==> config.mk <==
export PLATFORM = ihp-sg13g2
export DESIGN_NAME = imem_boot_loader_flat
export DESIGN_NICKNAME = d
export VERILOG_FILES = /design/src/rtl/imem_boot_loader_if.sv /design/src/rtl/imem_boot_loader.sv /design/src/flat_wrapper.sv
export SDC_FILE = /design/constraint.sdc
export NUM_CORES = 1
export LEC_CHECK = 0
export BUFFER_PORTS_ARGS = -buffer_cell sg13g2_buf_2
export CAP_MARGIN = 20
export CORE_MARGIN = 20
export CORE_UTILIZATION = 62
export CTS_BUF_LIST = sg13g2_buf_4 sg13g2_buf_8
export DETAILED_ROUTE_END_ITERATION = 7
export GPL_TIMING_DRIVEN = 0
export PLACE_DENSITY = 0.89
export SLEW_MARGIN = 20
export SYNTH_ARGS = -nofsm -noshare
export SYNTH_HDL_FRONTEND = slang
export SYNTH_SLANG_ARGS = --single-unit
==> constraint.sdc <==
create_clock -name clk -period 5.2 [get_ports clk]
set_clock_uncertainty 0.2 [all_clocks]
set_input_delay 0.52 -clock clk [delete_from_list [all_inputs] [get_ports clk]]
set_output_delay 0.52 -clock clk [all_outputs]
set_load 0.02 [all_outputs]
==> src/rtl/imem_boot_loader_if.sv <==
// Byte-stream and CPU instruction-memory init bus between the boot loader and its neighbours.
// master drives the load request and byte stream; slave is the loader itself.
interface imem_boot_loader_if #(
  parameter int ADDR_W = 12
);
  logic              start;
  logic [ADDR_W-1:0] word_count;
  logic              byte_valid;
  logic [7:0]        byte_data;
  logic              byte_ready;
  logic              init_mode;
  logic              write_enable;
  logic [ADDR_W-1:0] init_address;
  logic [31:0]       init_instruction;
  logic              cpu_reset;
  logic              busy;
  logic              done;

  modport master (
    output start, word_count, byte_valid, byte_data,
    input  byte_ready, init_mode, write_enable, init_address, init_instruction,
           cpu_reset, busy, done
  );

  modport slave (
    input  start, word_count, byte_valid, byte_data,
    output byte_ready, init_mode, write_enable, init_address, init_instruction,
           cpu_reset, busy, done
  );
endinterface

==> src/rtl/imem_boot_loader.sv <==
// Boot loader: assembles big-endian bytes into 32-bit words, writes them into the CPU
// instruction memory, then drops init mode and releases CPU reset after a fixed hold.
//
// state     | meaning
// S_IDLE    | after reset, CPU held in reset/init mode, waiting for start
// S_LOAD    | collecting 4 bytes of the current word
// S_WRITE   | single-cycle write of the assembled word
// S_RELEASE | init mode off, CPU reset held for RESET_HOLD cycles
// S_RUN     | CPU running; start reloads
module imem_boot_loader #(
  parameter int ADDR_W     = 12,
  parameter int RESET_HOLD = 4
) (
  input logic               clk,
  input logic               reset,
  imem_boot_loader_if.slave bus
);
  localparam int TW = (RESET_HOLD > 1) ? $clog2(RESET_HOLD) : 1;
  localparam logic [TW-1:0] HOLD_INIT = TW'(RESET_HOLD - 1);

  typedef enum logic [2:0] {S_IDLE, S_LOAD, S_WRITE, S_RELEASE, S_RUN} state_t;

  state_t            state_q, state_d;
  logic [ADDR_W-1:0] count_q, count_d;
  logic [ADDR_W-1:0] index_q, index_d;
  logic [1:0]        byte_cnt_q, byte_cnt_d;
  logic [23:0]       asm_q, asm_d;
  logic [TW-1:0]     timer_q, timer_d;
  logic              byte_ready_q, byte_ready_d;
  logic              init_mode_q, init_mode_d;
  logic              write_enable_q, write_enable_d;
  logic [ADDR_W-1:0] init_address_q, init_address_d;
  logic [31:0]       init_instruction_q, init_instruction_d;
  logic              cpu_reset_q, cpu_reset_d;
  logic              busy_q, busy_d;
  logic              done_q, done_d;
  logic [ADDR_W-1:0] index_inc;

  assign index_inc = index_q + ADDR_W'(1);

  always_ff @(posedge clk or posedge reset) begin
    if (reset) begin
      state_q            <= S_IDLE;
      count_q            <= '0;
      index_q            <= '0;
      byte_cnt_q         <= '0;
      asm_q              <= '0;
      timer_q            <= '0;
      byte_ready_q       <= 1'b0;
      init_mode_q        <= 1'b1;
      write_enable_q     <= 1'b0;
      init_address_q     <= '0;
      init_instruction_q <= '0;
      cpu_reset_q        <= 1'b1;
      busy_q             <= 1'b0;
      done_q             <= 1'b0;
    end else begin
      state_q            <= state_d;
      count_q            <= count_d;
      index_q            <= index_d;
      byte_cnt_q         <= byte_cnt_d;
      asm_q              <= asm_d;
      timer_q            <= timer_d;
      byte_ready_q       <= byte_ready_d;
      init_mode_q        <= init_mode_d;
      write_enable_q     <= write_enable_d;
      init_address_q     <= init_address_d;
      init_instruction_q <= init_instruction_d;
      cpu_reset_q        <= cpu_reset_d;
      busy_q             <= busy_d;
      done_q             <= done_d;
    end
  end

  always_comb begin
    state_d            = state_q;
    count_d            = count_q;
    index_d            = index_q;
    byte_cnt_d         = byte_cnt_q;
    asm_d              = asm_q;
    timer_d            = timer_q;
    write_enable_d     = 1'b0;
    init_address_d     = init_address_q;
    init_instruction_d = init_instruction_q;

    case (state_q)
      S_IDLE, S_RUN: begin
        if (bus.start) begin
          count_d    = bus.word_count;
          index_d    = '0;
          byte_cnt_d = '0;
          if (bus.word_count == '0) begin
            state_d = S_RELEASE;
            timer_d = HOLD_INIT;
          end else begin
            state_d = S_LOAD;
          end
        end
      end
      S_LOAD: begin
        if (bus.byte_valid && byte_ready_q) begin
          byte_cnt_d = byte_cnt_q + 2'd1;
          case (byte_cnt_q)
            2'd0: asm_d[23:16] = bus.byte_data;
            2'd1: asm_d[15:8]  = bus.byte_data;
            2'd2: asm_d[7:0]   = bus.byte_data;
            default: begin
              // Fourth byte goes straight into the output register, not the assembly buffer.
              state_d            = S_WRITE;
              write_enable_d     = 1'b1;
              init_address_d     = index_q;
              init_instruction_d = {asm_q, bus.byte_data};
            end
          endcase
        end
      end
      S_WRITE: begin
        index_d    = index_inc;
        byte_cnt_d = '0;
        if (index_inc == count_q) begin
          state_d = S_RELEASE;
          timer_d = HOLD_INIT;
        end else begin
          state_d = S_LOAD;
        end
      end
      S_RELEASE: begin
        if (timer_q == '0) state_d = S_RUN;
        else               timer_d = timer_q - TW'(1);
      end
      default: state_d = S_IDLE;
    endcase

    // Registered outputs are decoded from the next state so they line up with it.
    byte_ready_d = (state_d == S_LOAD);
    busy_d       = (state_d == S_LOAD) || (state_d == S_WRITE) || (state_d == S_RELEASE);
    done_d       = (state_d == S_RUN);
    init_mode_d  = !((state_d == S_RELEASE) || (state_d == S_RUN));
    cpu_reset_d  = (state_d != S_RUN);
  end

  assign bus.byte_ready       = byte_ready_q;
  assign bus.init_mode        = init_mode_q;
  assign bus.write_enable     = write_enable_q;
  assign bus.init_address     = init_address_q;
  assign bus.init_instruction = init_instruction_q;
  assign bus.cpu_reset        = cpu_reset_q;
  assign bus.busy             = busy_q;
  assign bus.done             = done_q;
endmodule

==> src/flat_wrapper.sv <==
// flat-port wrapper written by rule: the top's interface ports become plain ports
module imem_boot_loader_flat 
#(
  parameter int ADDR_W     = 12,
  parameter int RESET_HOLD = 4
)
  (clk, reset, bus_start, bus_word_count, bus_byte_valid, bus_byte_data, bus_byte_ready, bus_init_mode, bus_write_enable, bus_init_address, bus_init_instruction, bus_cpu_reset, bus_busy, bus_done);
  imem_boot_loader_if #(.ADDR_W(ADDR_W)) bus_i ();
  input logic clk;
  input logic reset;
  input wire logic [$bits(bus_i.start)-1:0] bus_start;
  input wire logic [$bits(bus_i.word_count)-1:0] bus_word_count;
  input wire logic [$bits(bus_i.byte_valid)-1:0] bus_byte_valid;
  input wire logic [$bits(bus_i.byte_data)-1:0] bus_byte_data;
  output wire logic [$bits(bus_i.byte_ready)-1:0] bus_byte_ready;
  output wire logic [$bits(bus_i.init_mode)-1:0] bus_init_mode;
  output wire logic [$bits(bus_i.write_enable)-1:0] bus_write_enable;
  output wire logic [$bits(bus_i.init_address)-1:0] bus_init_address;
  output wire logic [$bits(bus_i.init_instruction)-1:0] bus_init_instruction;
  output wire logic [$bits(bus_i.cpu_reset)-1:0] bus_cpu_reset;
  output wire logic [$bits(bus_i.busy)-1:0] bus_busy;
  output wire logic [$bits(bus_i.done)-1:0] bus_done;
  assign bus_i.start = bus_start;
  assign bus_i.word_count = bus_word_count;
  assign bus_i.byte_valid = bus_byte_valid;
  assign bus_i.byte_data = bus_byte_data;
  assign bus_byte_ready = bus_i.byte_ready;
  assign bus_init_mode = bus_i.init_mode;
  assign bus_write_enable = bus_i.write_enable;
  assign bus_init_address = bus_i.init_address;
  assign bus_init_instruction = bus_i.init_instruction;
  assign bus_cpu_reset = bus_i.cpu_reset;
  assign bus_busy = bus_i.busy;
  assign bus_done = bus_i.done;
  imem_boot_loader #(.ADDR_W(ADDR_W), .RESET_HOLD(RESET_HOLD)) u_core (.clk(clk), .reset(reset), .bus(bus_i));
endmodule
==> impl_metrics.csv, run 1 <==
group,metric,value,unit
outcome,status,"complete, but fails checks",
outcome,violations,"fanout limit",
die,tapCellCount,0,
worst_setup_path,r2r_end,"u_core.bus.byte_ready",
sta,slew_violations,0,
finish,diodes,0,
detailed_routing,antenna_left,0,
clock_tree,ctsHoldBuffers,0,
sta,maxSlewHeadroom,86.3,%
yosys,syn_area,8380,um^2
clock_tree,numCtsBuffers,17,
worst_setup_path,cp_max_fo,8,
grt,antenna_found_initial,0,
finish,drive_above_1_share,21.4,%
yosys,synth_top_cell_area_share,60.8,%
sta,whs,0.117,ns
worst_setup_path,cp_cell_sequence,"buf_8 -> buf_1 -> and3_1 -> buf_8 -> buf_1 -> nand3_1 -> a21o_1 -> a221oi_1 -> nand4_1 -> and3_1",
clock_tree,clk_transition_reported_paths,0.04,ns
detailed_routing,route.metal3.wl,5960,um
yosys,synthesis.nets,395,
clock_tree,cts_resized,0,
worst_setup_path,cp_slowest_cell,"nand4_1",
sta,fmax,487,MHz
yosys,synth_cells,371,
detailed_routing,wirelength,14400,um
grt,overflow,0,
detailed_routing,drt-pass1-iter-count,4,
clock_tree,cts.sinks,104,
worst_setup_path,startpoint_type,"flip-flop",
power_and_ir_drop,p_int,2050,uW
clock_tree,cts_root_buffer,"buf_4",
min_path,hold_path_class,"reg2reg",
yosys,synth_common_cells,"104 x dfrbpq_1, 79 x mux2_1, 26 x o21ai_1, 22 x nand2_1, 14 x nand2b_1",
yosys,ys_seq_elements,104,
power_and_ir_drop,power_frac_seq,61.3,%
grt,grt_max_degree,17,
power_and_ir_drop,switching_share,22.4,%
placed_design,gp_congestion,0.507,
min_path,holdPathStages,1,
finish,area_growth,15.7,%
detailed_routing,num_vias,3233,
yosys,yosysWarnings,1,
placed_design,io_buffer_count,73,
worst_setup_path,cp.required,5.23,ns
die,die_y,156,um
power_and_ir_drop,powerDensity,273,nW/um^2
power_and_ir_drop,p_sw,592,uW
yosys,synth_area_leaders,"dfrbpq_1 61%, mux2_1 17%, o21ai_1 2.8%",
sta,tightest_slew,0.344,ns
die,die_w,156,um
detailed_routing,drc,0,
run,maxCapViolCount,0,
yosys,synth_cell_types,38,
grt,grt_pass1_vias,3368,
yosys,synth_area_leader_cell,"dfrbpq_1",
worst_setup_path,r2r-start,"u_core.index_q[0]",
clock_tree,clk_latency,0.34,ns
worst_setup_path,reg2reg_depth,10,
worst_setup_path,worstPathArrival,2.08,ns
detailed_routing,drt-wirelength-per-cell,28.8,um
yosys,yosysSeqAreaShare,60.8,%
detailed_routing,drt-vias-per-instance,6.48,
detailed_routing,drt_iter0_drc,173,
die,start_util,63.8,%
die,rows,30,
clock_tree,clock_path_buffers,2,
power_and_ir_drop,p_clk_share,16.2,%
worst_setup_path,critPathKind,"reg2reg",
grt,grt_usage,8.23,%
power_and_ir_drop,p_comb_share,22.6,%
clock_tree,h-tree-depth,4,
power_and_ir_drop,ir_drop,2.72,mV
sta,fin_tns_setup,0,ns
die,core_area,13100,um^2
worst_setup_path,crit_path_end_kind,"flip-flop",
grt,grt_pass1_wl,22600,um
sta,min_period,2.05,ns
die,io_pins,74,
power_and_ir_drop,leakage,0.282,uW
yosys,synth.avg_cell_area,22.6,um^2
min_path,min-delay-start,"u_core.bus.init_instruction[3]",
clock_tree,cts.repair_timing.setup_buffer_count,0,
sta,grt_setup_unrepaired,"false",
detailed_routing,wl_metal4,396,um
worst_setup_path,regToRegSetupSlack,3.15,ns
finish,final_nets,517,
yosys,ys.flop_type,"dfrbpq_1",
die,die_area,24400,um^2
sta,period_share,39.5,%
placed_design,dp_hpwl,11100,um
clock_tree,cts_tree,"done",
yosys,synth_most_common_cell,"dfrbpq_1",
sta,final_hold_viol_count,0,
sta,drv_fanout,1,
worst_setup_path,slowest_delay,0.27,ns
min_path,holdPathEnd,"u_core.bus.init_instruction[3]",
detailed_routing,wl_metal2,8040,um
sta,setup_viol,0,
## layout make-up
cell class | count | area (um^2)
Sequential cell | 104 | 5090
Fill cell | 545 | 3430
Multi-Input combinational cell | 243 | 3070
Timing Repair Buffer | 103 | 880
Clock buffer | 17 | 392
Buffer | 13 | 151
Inverter | 11 | 59.9
Clock inverter | 8 | 43.5
## cells by family after synthesis
logic type	Yosys count	share of synthesized area (%)
buffers and inverters	24	2.51
muxes	80	17.4
AOI/OAI and AO/OA	47	5.50
and+or+nand+nor	108	12.4
xor gates and xnor gates	8	1.39
DFF	104	60.8
## state kept, by name, indices dropped and copies added, names as in the netlist, 2 cells and up
name and count:
u_core.asm_q 24, u_core.bus.init_address 12, u_core.bus.init_instruction 32, u_core.byte_cnt_q 2
u_core.count_q 12, u_core.index_q 12, u_core.state_q 2, u_core.timer_q 2
## per-stage QoR
| step | std cells | total power (uW) | setup slack [ns] | instance area, um^2 | utilization [%] |
|---|---|---|---|---|---|
| finish | 499 | 2640 | 3.15 | 9690 | 73.9 |
| global route | 499 | 2750 | 3.00 | 9690 | 73.9 |
| CTS | 499 | 2660 | 3.17 | 9690 | 73.9 |
| floorplan | 371 | 2020 | 2.48 | 8380 | - |
| global placement | 444 | 2190 | 1.91 | 9040 | 68.9 |
| detailed placement | 474 | 2230 | 3.02 | 9260 | 70.6 |
## cell usage in the layout (no fill, tap or decap)
cell type and n:
and2_1 2, nand3_1 8, buf_4 4, nor3_1 10, nor2_1 8, or3_1 1, a221oi_1 3, and4_1 1
o21ai_1 26, buf_1 37, or3_2 1, xor2_1 6, or2_1 1, xnor2_1 2, or4_2 1, nor4_2 1
nand2b_2 1, nand3b_1 5, a22oi_1 1, mux2_2 1, buf_2 74, or2_2 1, buf_8 18, dfrbpq_1 104
a21o_1 3, nand2_1 22, and4_2 1, nor2_2 1, inv_1 19, nor4_1 6, nand4_1 9, a21oi_1 13
nand2_2 2, a21o_2 1, nand2b_1 14, mux2_1 79, and3_1 4, nor2b_1 8
## power groups by stage
stage	Combinational (uW)	Clock, uW	Sequential [uW]
final	596	427	1620
after global routing	643	459	1650
after CTS	602	432	1620
after detailed placement	598	0	1630
after global placement	568	0	1630
after floorplan	343	0	1670
## routing by layer
metal   vias up  GRT usage (%)  share of wire [%]
Metal3       86           12.1                 41
Metal5        -              0                  0
Metal2     1479           22.0                 56
Metal4        0              0                2.8
Metal1     1668              -                  -
## worst max-delay path, delay by kind of cell, from the launching register on
kind	cells	cell delay, ns
simple gates	4	0.75
buf+inv	4	0.48
compound gates	2	0.33
flops	1	0.20
## how the worst max path moves through the flow
stage / start / to / slack (ns)
after global routing: u_core.index_q[0] / u_core.timer_q[0] / 3.00
after CTS: u_core.index_q[0] / u_core.bus.byte_ready / 3.17
final: u_core.index_q[0] / u_core.bus.byte_ready / 3.15
after floorplan: reset / u_core.asm_q[0] / 2.48
after detailed placement: bus_byte_valid / u_core.bus.init_address[11] / 3.02
after global placement: reset / u_core.bus.busy / 1.91
(Power assumes the default switching activity.)
==> run 2: changes to the inputs <==
--- a/config.mk
+++ b/config.mk
@@ -5,14 +5,15 @@
 export SDC_FILE = /design/constraint.sdc
 export NUM_CORES = 1
 export LEC_CHECK = 0
+export ABC_AREA = 1
 export BUFFER_PORTS_ARGS = -buffer_cell sg13g2_buf_2
 export CAP_MARGIN = 20
 export CORE_MARGIN = 20
-export CORE_UTILIZATION = 62
+export CORE_UTILIZATION = 52
 export CTS_BUF_LIST = sg13g2_buf_4 sg13g2_buf_8
 export DETAILED_ROUTE_END_ITERATION = 7
 export GPL_TIMING_DRIVEN = 0
-export PLACE_DENSITY = 0.89
+export PLACE_DENSITY = 0.8
 export SLEW_MARGIN = 20
 export SYNTH_ARGS = -nofsm -noshare
 export SYNTH_HDL_FRONTEND = slang
==> constraint.sdc (replaced) <==
create_clock -name clk -period 1.76 [get_ports clk]
set_clock_uncertainty 0.2 [all_clocks]
set_input_delay 0.176 -clock clk [delete_from_list [all_inputs] [get_ports clk]]
set_output_delay 0.176 -clock clk [all_outputs]
set_load 0.02 [all_outputs]
==> run 2 against run 1 <==
The flow finishes with violations (fanout limit, setup timing). Core utilization down 7.8 points. Sequential power rose to 3.0 times the previous value. Clock power rose to 3.0 times the previous value. Hold slack worse by 0.084 ns. Largest power group unchanged. Highest routed layer unchanged. Critical path depth up 8.
==> impl_metrics.csv, run 2 <==
group,metric,value,unit
worst_setup_path,r2r-start,"u_core.index_q[0]",
die,die_w,165,um
worst_setup_path,cp_max_fo,3,
yosys,synth_cell_types,24,
worst_setup_path,critPathKind,"reg2reg",
placed_design,place_area,9000,um^2
grt,grt_max_degree,17,
placed_design,gp_congestion,0.508,
power_and_ir_drop,finalPower,8220,uW
yosys,synth_common_cells,"104 x dfrbpq_1, 102 x nand2_1, 60 x o21ai_1, 42 x inv_1, 32 x mux2_1",
yosys,synthXorXnorAreaFrac,1.43,%
worst_setup_path,cp_cell_sequence,"buf_8 -> nand2_2 -> nor3_2 -> nand3_1 -> nor2_2 -> nand2_2 -> nor2_2 -> nand3_1 -> buf_2 -> nand2_2 -> nand2_2 -> nand2_2 -> nor2b_2 -> nand3_1 -> nand2_2 -> nand2_2 -> nand2_1 -> nand2_1",
worst_setup_path,slowest_delay,0.19,ns
power_and_ir_drop,leakage,0.386,uW
die,core_area,15000,um^2
yosys,synth.avg_cell_area,18.6,um^2
placed_design,dp_hpwl,11400,um
sta,slew_violations,0,
finish,largest_register_ffs,32,
die,die_area,27200,um^2
yosys,synth_top_cell_area_share,62.8,%
clock_tree,numCtsBuffers,17,
yosys,synth_area_leader_cell,"dfrbpq_1",
yosys,synthMuxAreaShare,7.16,%
power_and_ir_drop,ir_drop,16.9,mV
sta,grt_setup_unrepaired,"true",
sta,final_hold_viol_count,0,
sta,min_period,1.88,ns
grt,antenna_found_initial,0,
clock_tree,cts_tree,"done",
sta,finalWorstSetupSlack,-0.119,ns
run,maxCapViolCount,0,
yosys,synth_area_leaders,"dfrbpq_1 63%, nand2_1 9.1%, mux2_1 7.2%",
worst_setup_path,startpoint_type,"flip-flop",
grt,grt_pass1_wl,23200,um
grt,overflow,0,
yosys,synth_comb_area_leader,"simple AND/OR/NAND/NOR gates",
min_path,holdPathStages,5,
worst_setup_path,regToRegSetupSlack,-0.12,ns
detailed_routing,num_vias,3497,
worst_setup_path,cp_slowest_cell,"dfrbpq_1",
power_and_ir_drop,powerDensity,828,nW/um^2
min_path,holdPathEnd,"u_core.asm_q[2]",
worst_setup_path,cp.required,1.78,ns
worst_setup_path,worstPathArrival,1.90,ns
clock_tree,cts_root_buffer,"buf_4",
min_path,hold_path_class,"in2reg",
yosys,ys_seq_elements,104,
clock_tree,clk_transition_reported_paths,0.04,ns
grt,grt_usage,7.54,%
finish,final_util,66.1,%
finish,final_common_cell,"dfrbpq_1",
grt,grt_pass1_vias,3584,
detailed_routing,drt-pass1-iter-count,4,
sta,maxSlewHeadroom,90.4,%
finish,drive_above_1_share,20.7,%
yosys,synth_compound_area_share,7.77,%
yosys,synth_cells,436,
die,io_pins,74,
worst_setup_path,crit_buf_inv,2,
placed_design,io_buffer_count,73,
detailed_routing,antenna_left,0,
die,tapCellCount,0,
clock_tree,h-tree-depth,4,
sta,period_share,107,%
clock_tree,cts.sinks,104,
worst_setup_path,critPathMostFrequentCell,"nand2_2",
yosys,ys.flop_type,"dfrbpq_1",
worst_setup_path,cp_top_family,"simple AND/OR/NAND/NOR gates",
worst_setup_path,reg2reg_depth,18,
yosys,yosys.area_share.simple,16.2,%
die,rows,32,
finish,area_growth,22.5,%
clock_tree,clk_latency,0.33,ns
outcome,violations,"fanout limit, setup timing",
sta,drv_fanout,1,
die,start_util,53.9,%
yosys,syn_area,8110,um^2
yosys,yosysWarnings,1,
clock_tree,clock_path_buffers,2,
detailed_routing,drt-vias-per-instance,5.84,
placed_design,pre_cts_slack,-0.278,ns
yosys,synthesis.nets,460,
detailed_routing,drt_iter0_drc,147,
finish,mostFrequentLayoutCells,"103 x dfrbpq_1, 95 x nand2_1, 78 x buf_2",
sta,fmax,532,MHz
finish,final_nets,617,
detailed_routing,wirelength,14900,um
finish,design_area,9930,um^2
detailed_routing,drc,0,
finish,diodes,0,
detailed_routing,drt-wirelength-per-cell,24.9,um
outcome,status,"complete, but fails checks",
die,die_y,165,um
sta,setup_viol,6,
worst_setup_path,crit_path_end_kind,"flip-flop",
yosys,yosysSeqAreaShare,62.8,%
min_path,min-delay-start,"bus_byte_valid",
sta,tightest_slew,0.242,ns
yosys,synth_most_common_cell,"dfrbpq_1",
worst_setup_path,r2r_end,"u_core.timer_q[1]",
sta,whs,0.0333,ns
-- run 2: cell count changes in the layout (fill, tap and decap cells not counted), sizes merged, moves of 10 or more --
cell / delta
dlygate4sd3: +22
mux2: -48
nor2: +10
buf: +17
nand2: +85
nand2b: -10
o21ai: +34
inv: +32
-- run 2: worst register-to-register path, stage delays in order, from the launching register on --
cell and delay, ns:
dfrbpq_1 0.19, buf_8 0.08, nand2_2 0.05, nor3_2 0.12
nand3_1 0.13, nor2_2 0.09, nand2_2 0.06, nor2_2 0.06
nand3_1 0.11, buf_2 0.12, nand2_2 0.04, nand2_2 0.05
nand2_2 0.03, nor2b_2 0.11, nand3_1 0.11, nand2_2 0.06
nand2_2 0.07, nand2_1 0.04, nand2_1 0.04
-- run 2: repair_timing --
item                                   4_1_cts  5_1_grt
hold buffers                                22        0
setup endpoints to repair                   13       35
endpoints found under the hold margin       47        0
pin swaps                                    7        9
gates resized for setup                      5       13
setup buffers                               10        1
-- run 2: cell type report --
class | instances | area, um^2
buffer | 17 | 142
clock buffer | 17 | 392
clock inverter | 8 | 43.5
fill | 721 | 5100
inverter | 43 | 240
multi-input combinational | 272 | 2670
sequential | 104 | 5100
timing repair buffer | 138 | 1350
-- run 2: metrics by stage --
step / TNS, ns / cells
after global placement: -9.85 / 509
final: -0.539 / 599
after floorplan: 0 / 436
after detailed placement: -1.50 / 541
after CTS: -0.633 / 598
after global routing: -1.38 / 599
-- run 2: per-layer routing --
metal | global-route usage, % | routed length (um) | up-vias
Metal4 | 0 | 380 | 0
Metal5 | 0 | 0 | -
Metal2 | 19.6 | 8170 | 1611
Metal1 | - | - | 1816
Metal3 | 11.5 | 6380 | 70
-- run 2: logic make-up (layout without fill, tap and decap cells) --
kind of cell / after synthesis / after routing
xor gates and xnor gates: 8 / 8
muxes: 32 / 32
and+or+nand+nor: 163 / 163
DFF: 104 / 104
buffers and inverters: 60 / 223
AOI/OAI and AO/OA: 69 / 69
-- run 2: how the worst max path moves through the flow --
| stage | cells after the start | from | endpoint |
|---|---|---|---|
| 2_1_floorplan | 15 | u_core.index_q[0] | u_core.timer_q[0] |
| 3_3_place_gp | 15 | u_core.index_q[0] | u_core.timer_q[1] |
| 3_5_place_dp | 14 | u_core.index_q[1] | u_core.timer_q[0] |
| 4_1_cts | 18 | u_core.index_q[0] | u_core.timer_q[1] |
| 5_1_grt | 18 | u_core.index_q[0] | u_core.timer_q[1] |
| 6_report | 18 | u_core.index_q[0] | u_core.timer_q[1] |
-- run 2: report_power, final --
group | internal, uW | total, uW | switching [uW]
logic | 911 | 2030 | 1120
clock network | 699 | 1260 | 561
registers | 4560 | 4930 | 369
total | 6170 | 8220 | 2050
==> run 3: changes to the inputs <==
--- a/config.mk
+++ b/config.mk
@@ -9,7 +9,7 @@
 export BUFFER_PORTS_ARGS = -buffer_cell sg13g2_buf_2
 export CAP_MARGIN = 20
 export CORE_MARGIN = 20
-export CORE_UTILIZATION = 52
+export CORE_UTILIZATION = 55
 export CTS_BUF_LIST = sg13g2_buf_4 sg13g2_buf_8
 export DETAILED_ROUTE_END_ITERATION = 7
 export GPL_TIMING_DRIVEN = 0
==> constraint.sdc (replaced) <==
create_clock -name clk -period 1.8 [get_ports clk]
set_clock_uncertainty 0.2 [all_clocks]
set_input_delay 0.18 -clock clk [delete_from_list [all_inputs] [get_ports clk]]
set_output_delay 0.18 -clock clk [all_outputs]
set_load 0.02 [all_outputs]
==> run 3 against run 2 <==
The flow still finishes with violations (fanout limit, setup timing). Hold slack gained 0.057 ns. Final cell count up 0.33%. Worst setup slack gained 0.028 ns. Count of clock-buffer cells in the layout unchanged. Design area rose by 0.40%.
==> impl_metrics.csv, run 3 (same netlist as run 2, synthesis figures left out) <==
group,metric,value,unit
outcome,status,"complete, but fails checks",
outcome,violations,"fanout limit, setup timing",
grt,grt_pass1_wl,23800,um
finish,mostFrequentLayoutCells,"102 x dfrbpq_1, 94 x nand2_1, 77 x buf_2",
detailed_routing,drt_iter0_drc,197,
run,maxCapViolCount,0,
detailed_routing,drt-vias-per-instance,5.86,
finish,instances_no_fill,601,
power_and_ir_drop,p_clk_share,15.2,%
sta,fmax,529,MHz
sta,slew_violations,0,
placed_design,gp_congestion,0.531,
worst_setup_path,startpoint_type,"flip-flop",
worst_setup_path,cp_max_fo,3,
finish,drive_above_1_share,20.6,%
die,die_y,161,um
power_and_ir_drop,switching_share,24.8,%
die,die_w,161,um
clock_tree,h-tree-depth,4,
detailed_routing,wl_metal2,8100,um
clock_tree,clk_transition_reported_paths,0.04,ns
clock_tree,cts_root_buffer,"buf_4",
min_path,hold_path_class,"reg2reg",
sta,maxSlewHeadroom,90.0,%
power_and_ir_drop,p_int,6050,uW
clock_tree,clk_latency,0.34,ns
sta,tightest_slew,0.252,ns
die,io_pins,74,
finish,final_nets,619,
placed_design,io_buffer_count,73,
sta,final_hold_viol_count,0,
die,die_area,26100,um^2
detailed_routing,wirelength,15200,um
finish,final_common_cell,"dfrbpq_1",
grt,grt_usage,8.01,%
finish,largest_register_ffs,32,
finish,diodes,0,
grt,grt_max_degree,17,
sta,setup_viol,6,
placed_design,dp.cells,540,
grt,overflow,0,
detailed_routing,route.metal3.wl,6690,um
sta,finalWorstSetupSlack,-0.0910,ns
power_and_ir_drop,power_frac_seq,59.8,%
detailed_routing,num_vias,3520,
finish,area_growth,23.0,%
power_and_ir_drop,p_comb_share,25.0,%
sta,period_share,105,%
placed_design,pre_cts_slack,-0.219,ns
placed_design,dp_hpwl,11500,um
worst_setup_path,critPathKind,"reg2reg",
detailed_routing,drc,0,
clock_tree,cts_tree,"done",
worst_setup_path,worstPathArrival,1.91,ns
die,core_area,14200,um^2
detailed_routing,antenna_left,0,
sta,drv_fanout,1,
power_and_ir_drop,leakage,0.339,uW
power_and_ir_drop,powerDensity,807,nW/um^2
die,start_util,57.2,%
power_and_ir_drop,p_sw,2000,uW
worst_setup_path,crit_path_end_kind,"flip-flop",
grt,antenna_found_initial,0,
worst_setup_path,cp.required,1.82,ns
power_and_ir_drop,ir_drop,11.8,mV
grt,grt_pass1_vias,3619,
detailed_routing,wl_metal4,461,um
clock_tree,clock_path_buffers,2,
detailed_routing,drt-pass1-iter-count,6,
sta,min_period,1.89,ns
clock_tree,cts.sinks,104,
die,rows,31,
die,tapCellCount,0,
detailed_routing,drt-wirelength-per-cell,25.4,um
clock_tree,numCtsBuffers,17,
sta,grt_setup_unrepaired,"true",
run 3: power by group through the flow:
stage	Sequential, uW	Clock [uW]	Combinational [uW]
2_1_floorplan	5000	0	1000
3_3_place_gp	4820	0	1790
3_5_place_dp	4840	0	1900
4_1_cts	4820	1250	1960
5_1_grt	4890	1330	2210
6_report	4810	1220	2010
run 3: timing repair:
item	CTS	global route
hold endpoints to repair	49	0
setup buffers	8	4
gates resized for setup	3	16
pin swaps	5	9
hold buffers	24	0
setup endpoints to repair	6	30
run 3: worst paths after layout:
path	from	end	slack, ns	cells after the start
max	u_core.index_q[0]	u_core.timer_q[1]	-0.09	18
min	u_core.bus.init_address[11]	u_core.bus.init_address[11]	0.09	2
max reg2reg	u_core.index_q[0]	u_core.timer_q[1]	-0.09	18
min reg2reg	u_core.bus.init_address[11]	u_core.bus.init_address[11]	0.09	2
max in group asynchronous	reset	u_core.bus.init_instruction[14]	0.39	6
min in group asynchronous	reset	u_core.index_q[11]	0.37	4
run 3: cell type report:
cell class                 instances  area, um^2
fill                             604        4200
multi-input combinational        272        2670
buffer                            17         140
timing repair buffer             140        1390
clock inverter                     8        43.5
inverter                          43         241
clock buffer                      17         392
sequential                       104        5100
run 3: critical path: stages (launching register included):
cell,delay (ns)
dfrbpq_1,0.19
buf_8,0.08
nand2_2,0.05
nor3_2,0.09
nand3_1,0.15
nor2_2,0.10
nand2_2,0.08
nor2_2,0.06
nand3_1,0.11
buf_2,0.11
nand2_2,0.04
nand2_2,0.05
nand2_2,0.03
nor2b_2,0.11
nand3_1,0.09
nand2_2,0.06
nand2_2,0.08
nand2_2,0.05
nand2_2,0.04
run 3: per-layer routing:
layer	global-route usage, %	share of wire [%]	up-vias
Metal2	20.6	53	1616
Metal3	12.3	44	74
Metal1	-	-	1830
Metal4	0.122	3.0	0
Metal5	0	0	-
run 3: metrics by stage:
stage / TNS, ns / power, uW / utilization, % / hold slack (ns) / instance area [um^2]
floorplan: 0 / 6000 / - / 0.0676 / 8110
global placement: -5.58 / 6610 / 61.9 / 0.0767 / 8770
detailed placement: -0.988 / 6740 / 63.5 / 0.0805 / 9000
CTS: -0.365 / 8030 / 69.8 / 0.0916 / 9890
global route: -1.56 / 8420 / 70.4 / 0.102 / 9970
finish: -0.402 / 8050 / 70.4 / 0.0906 / 9970
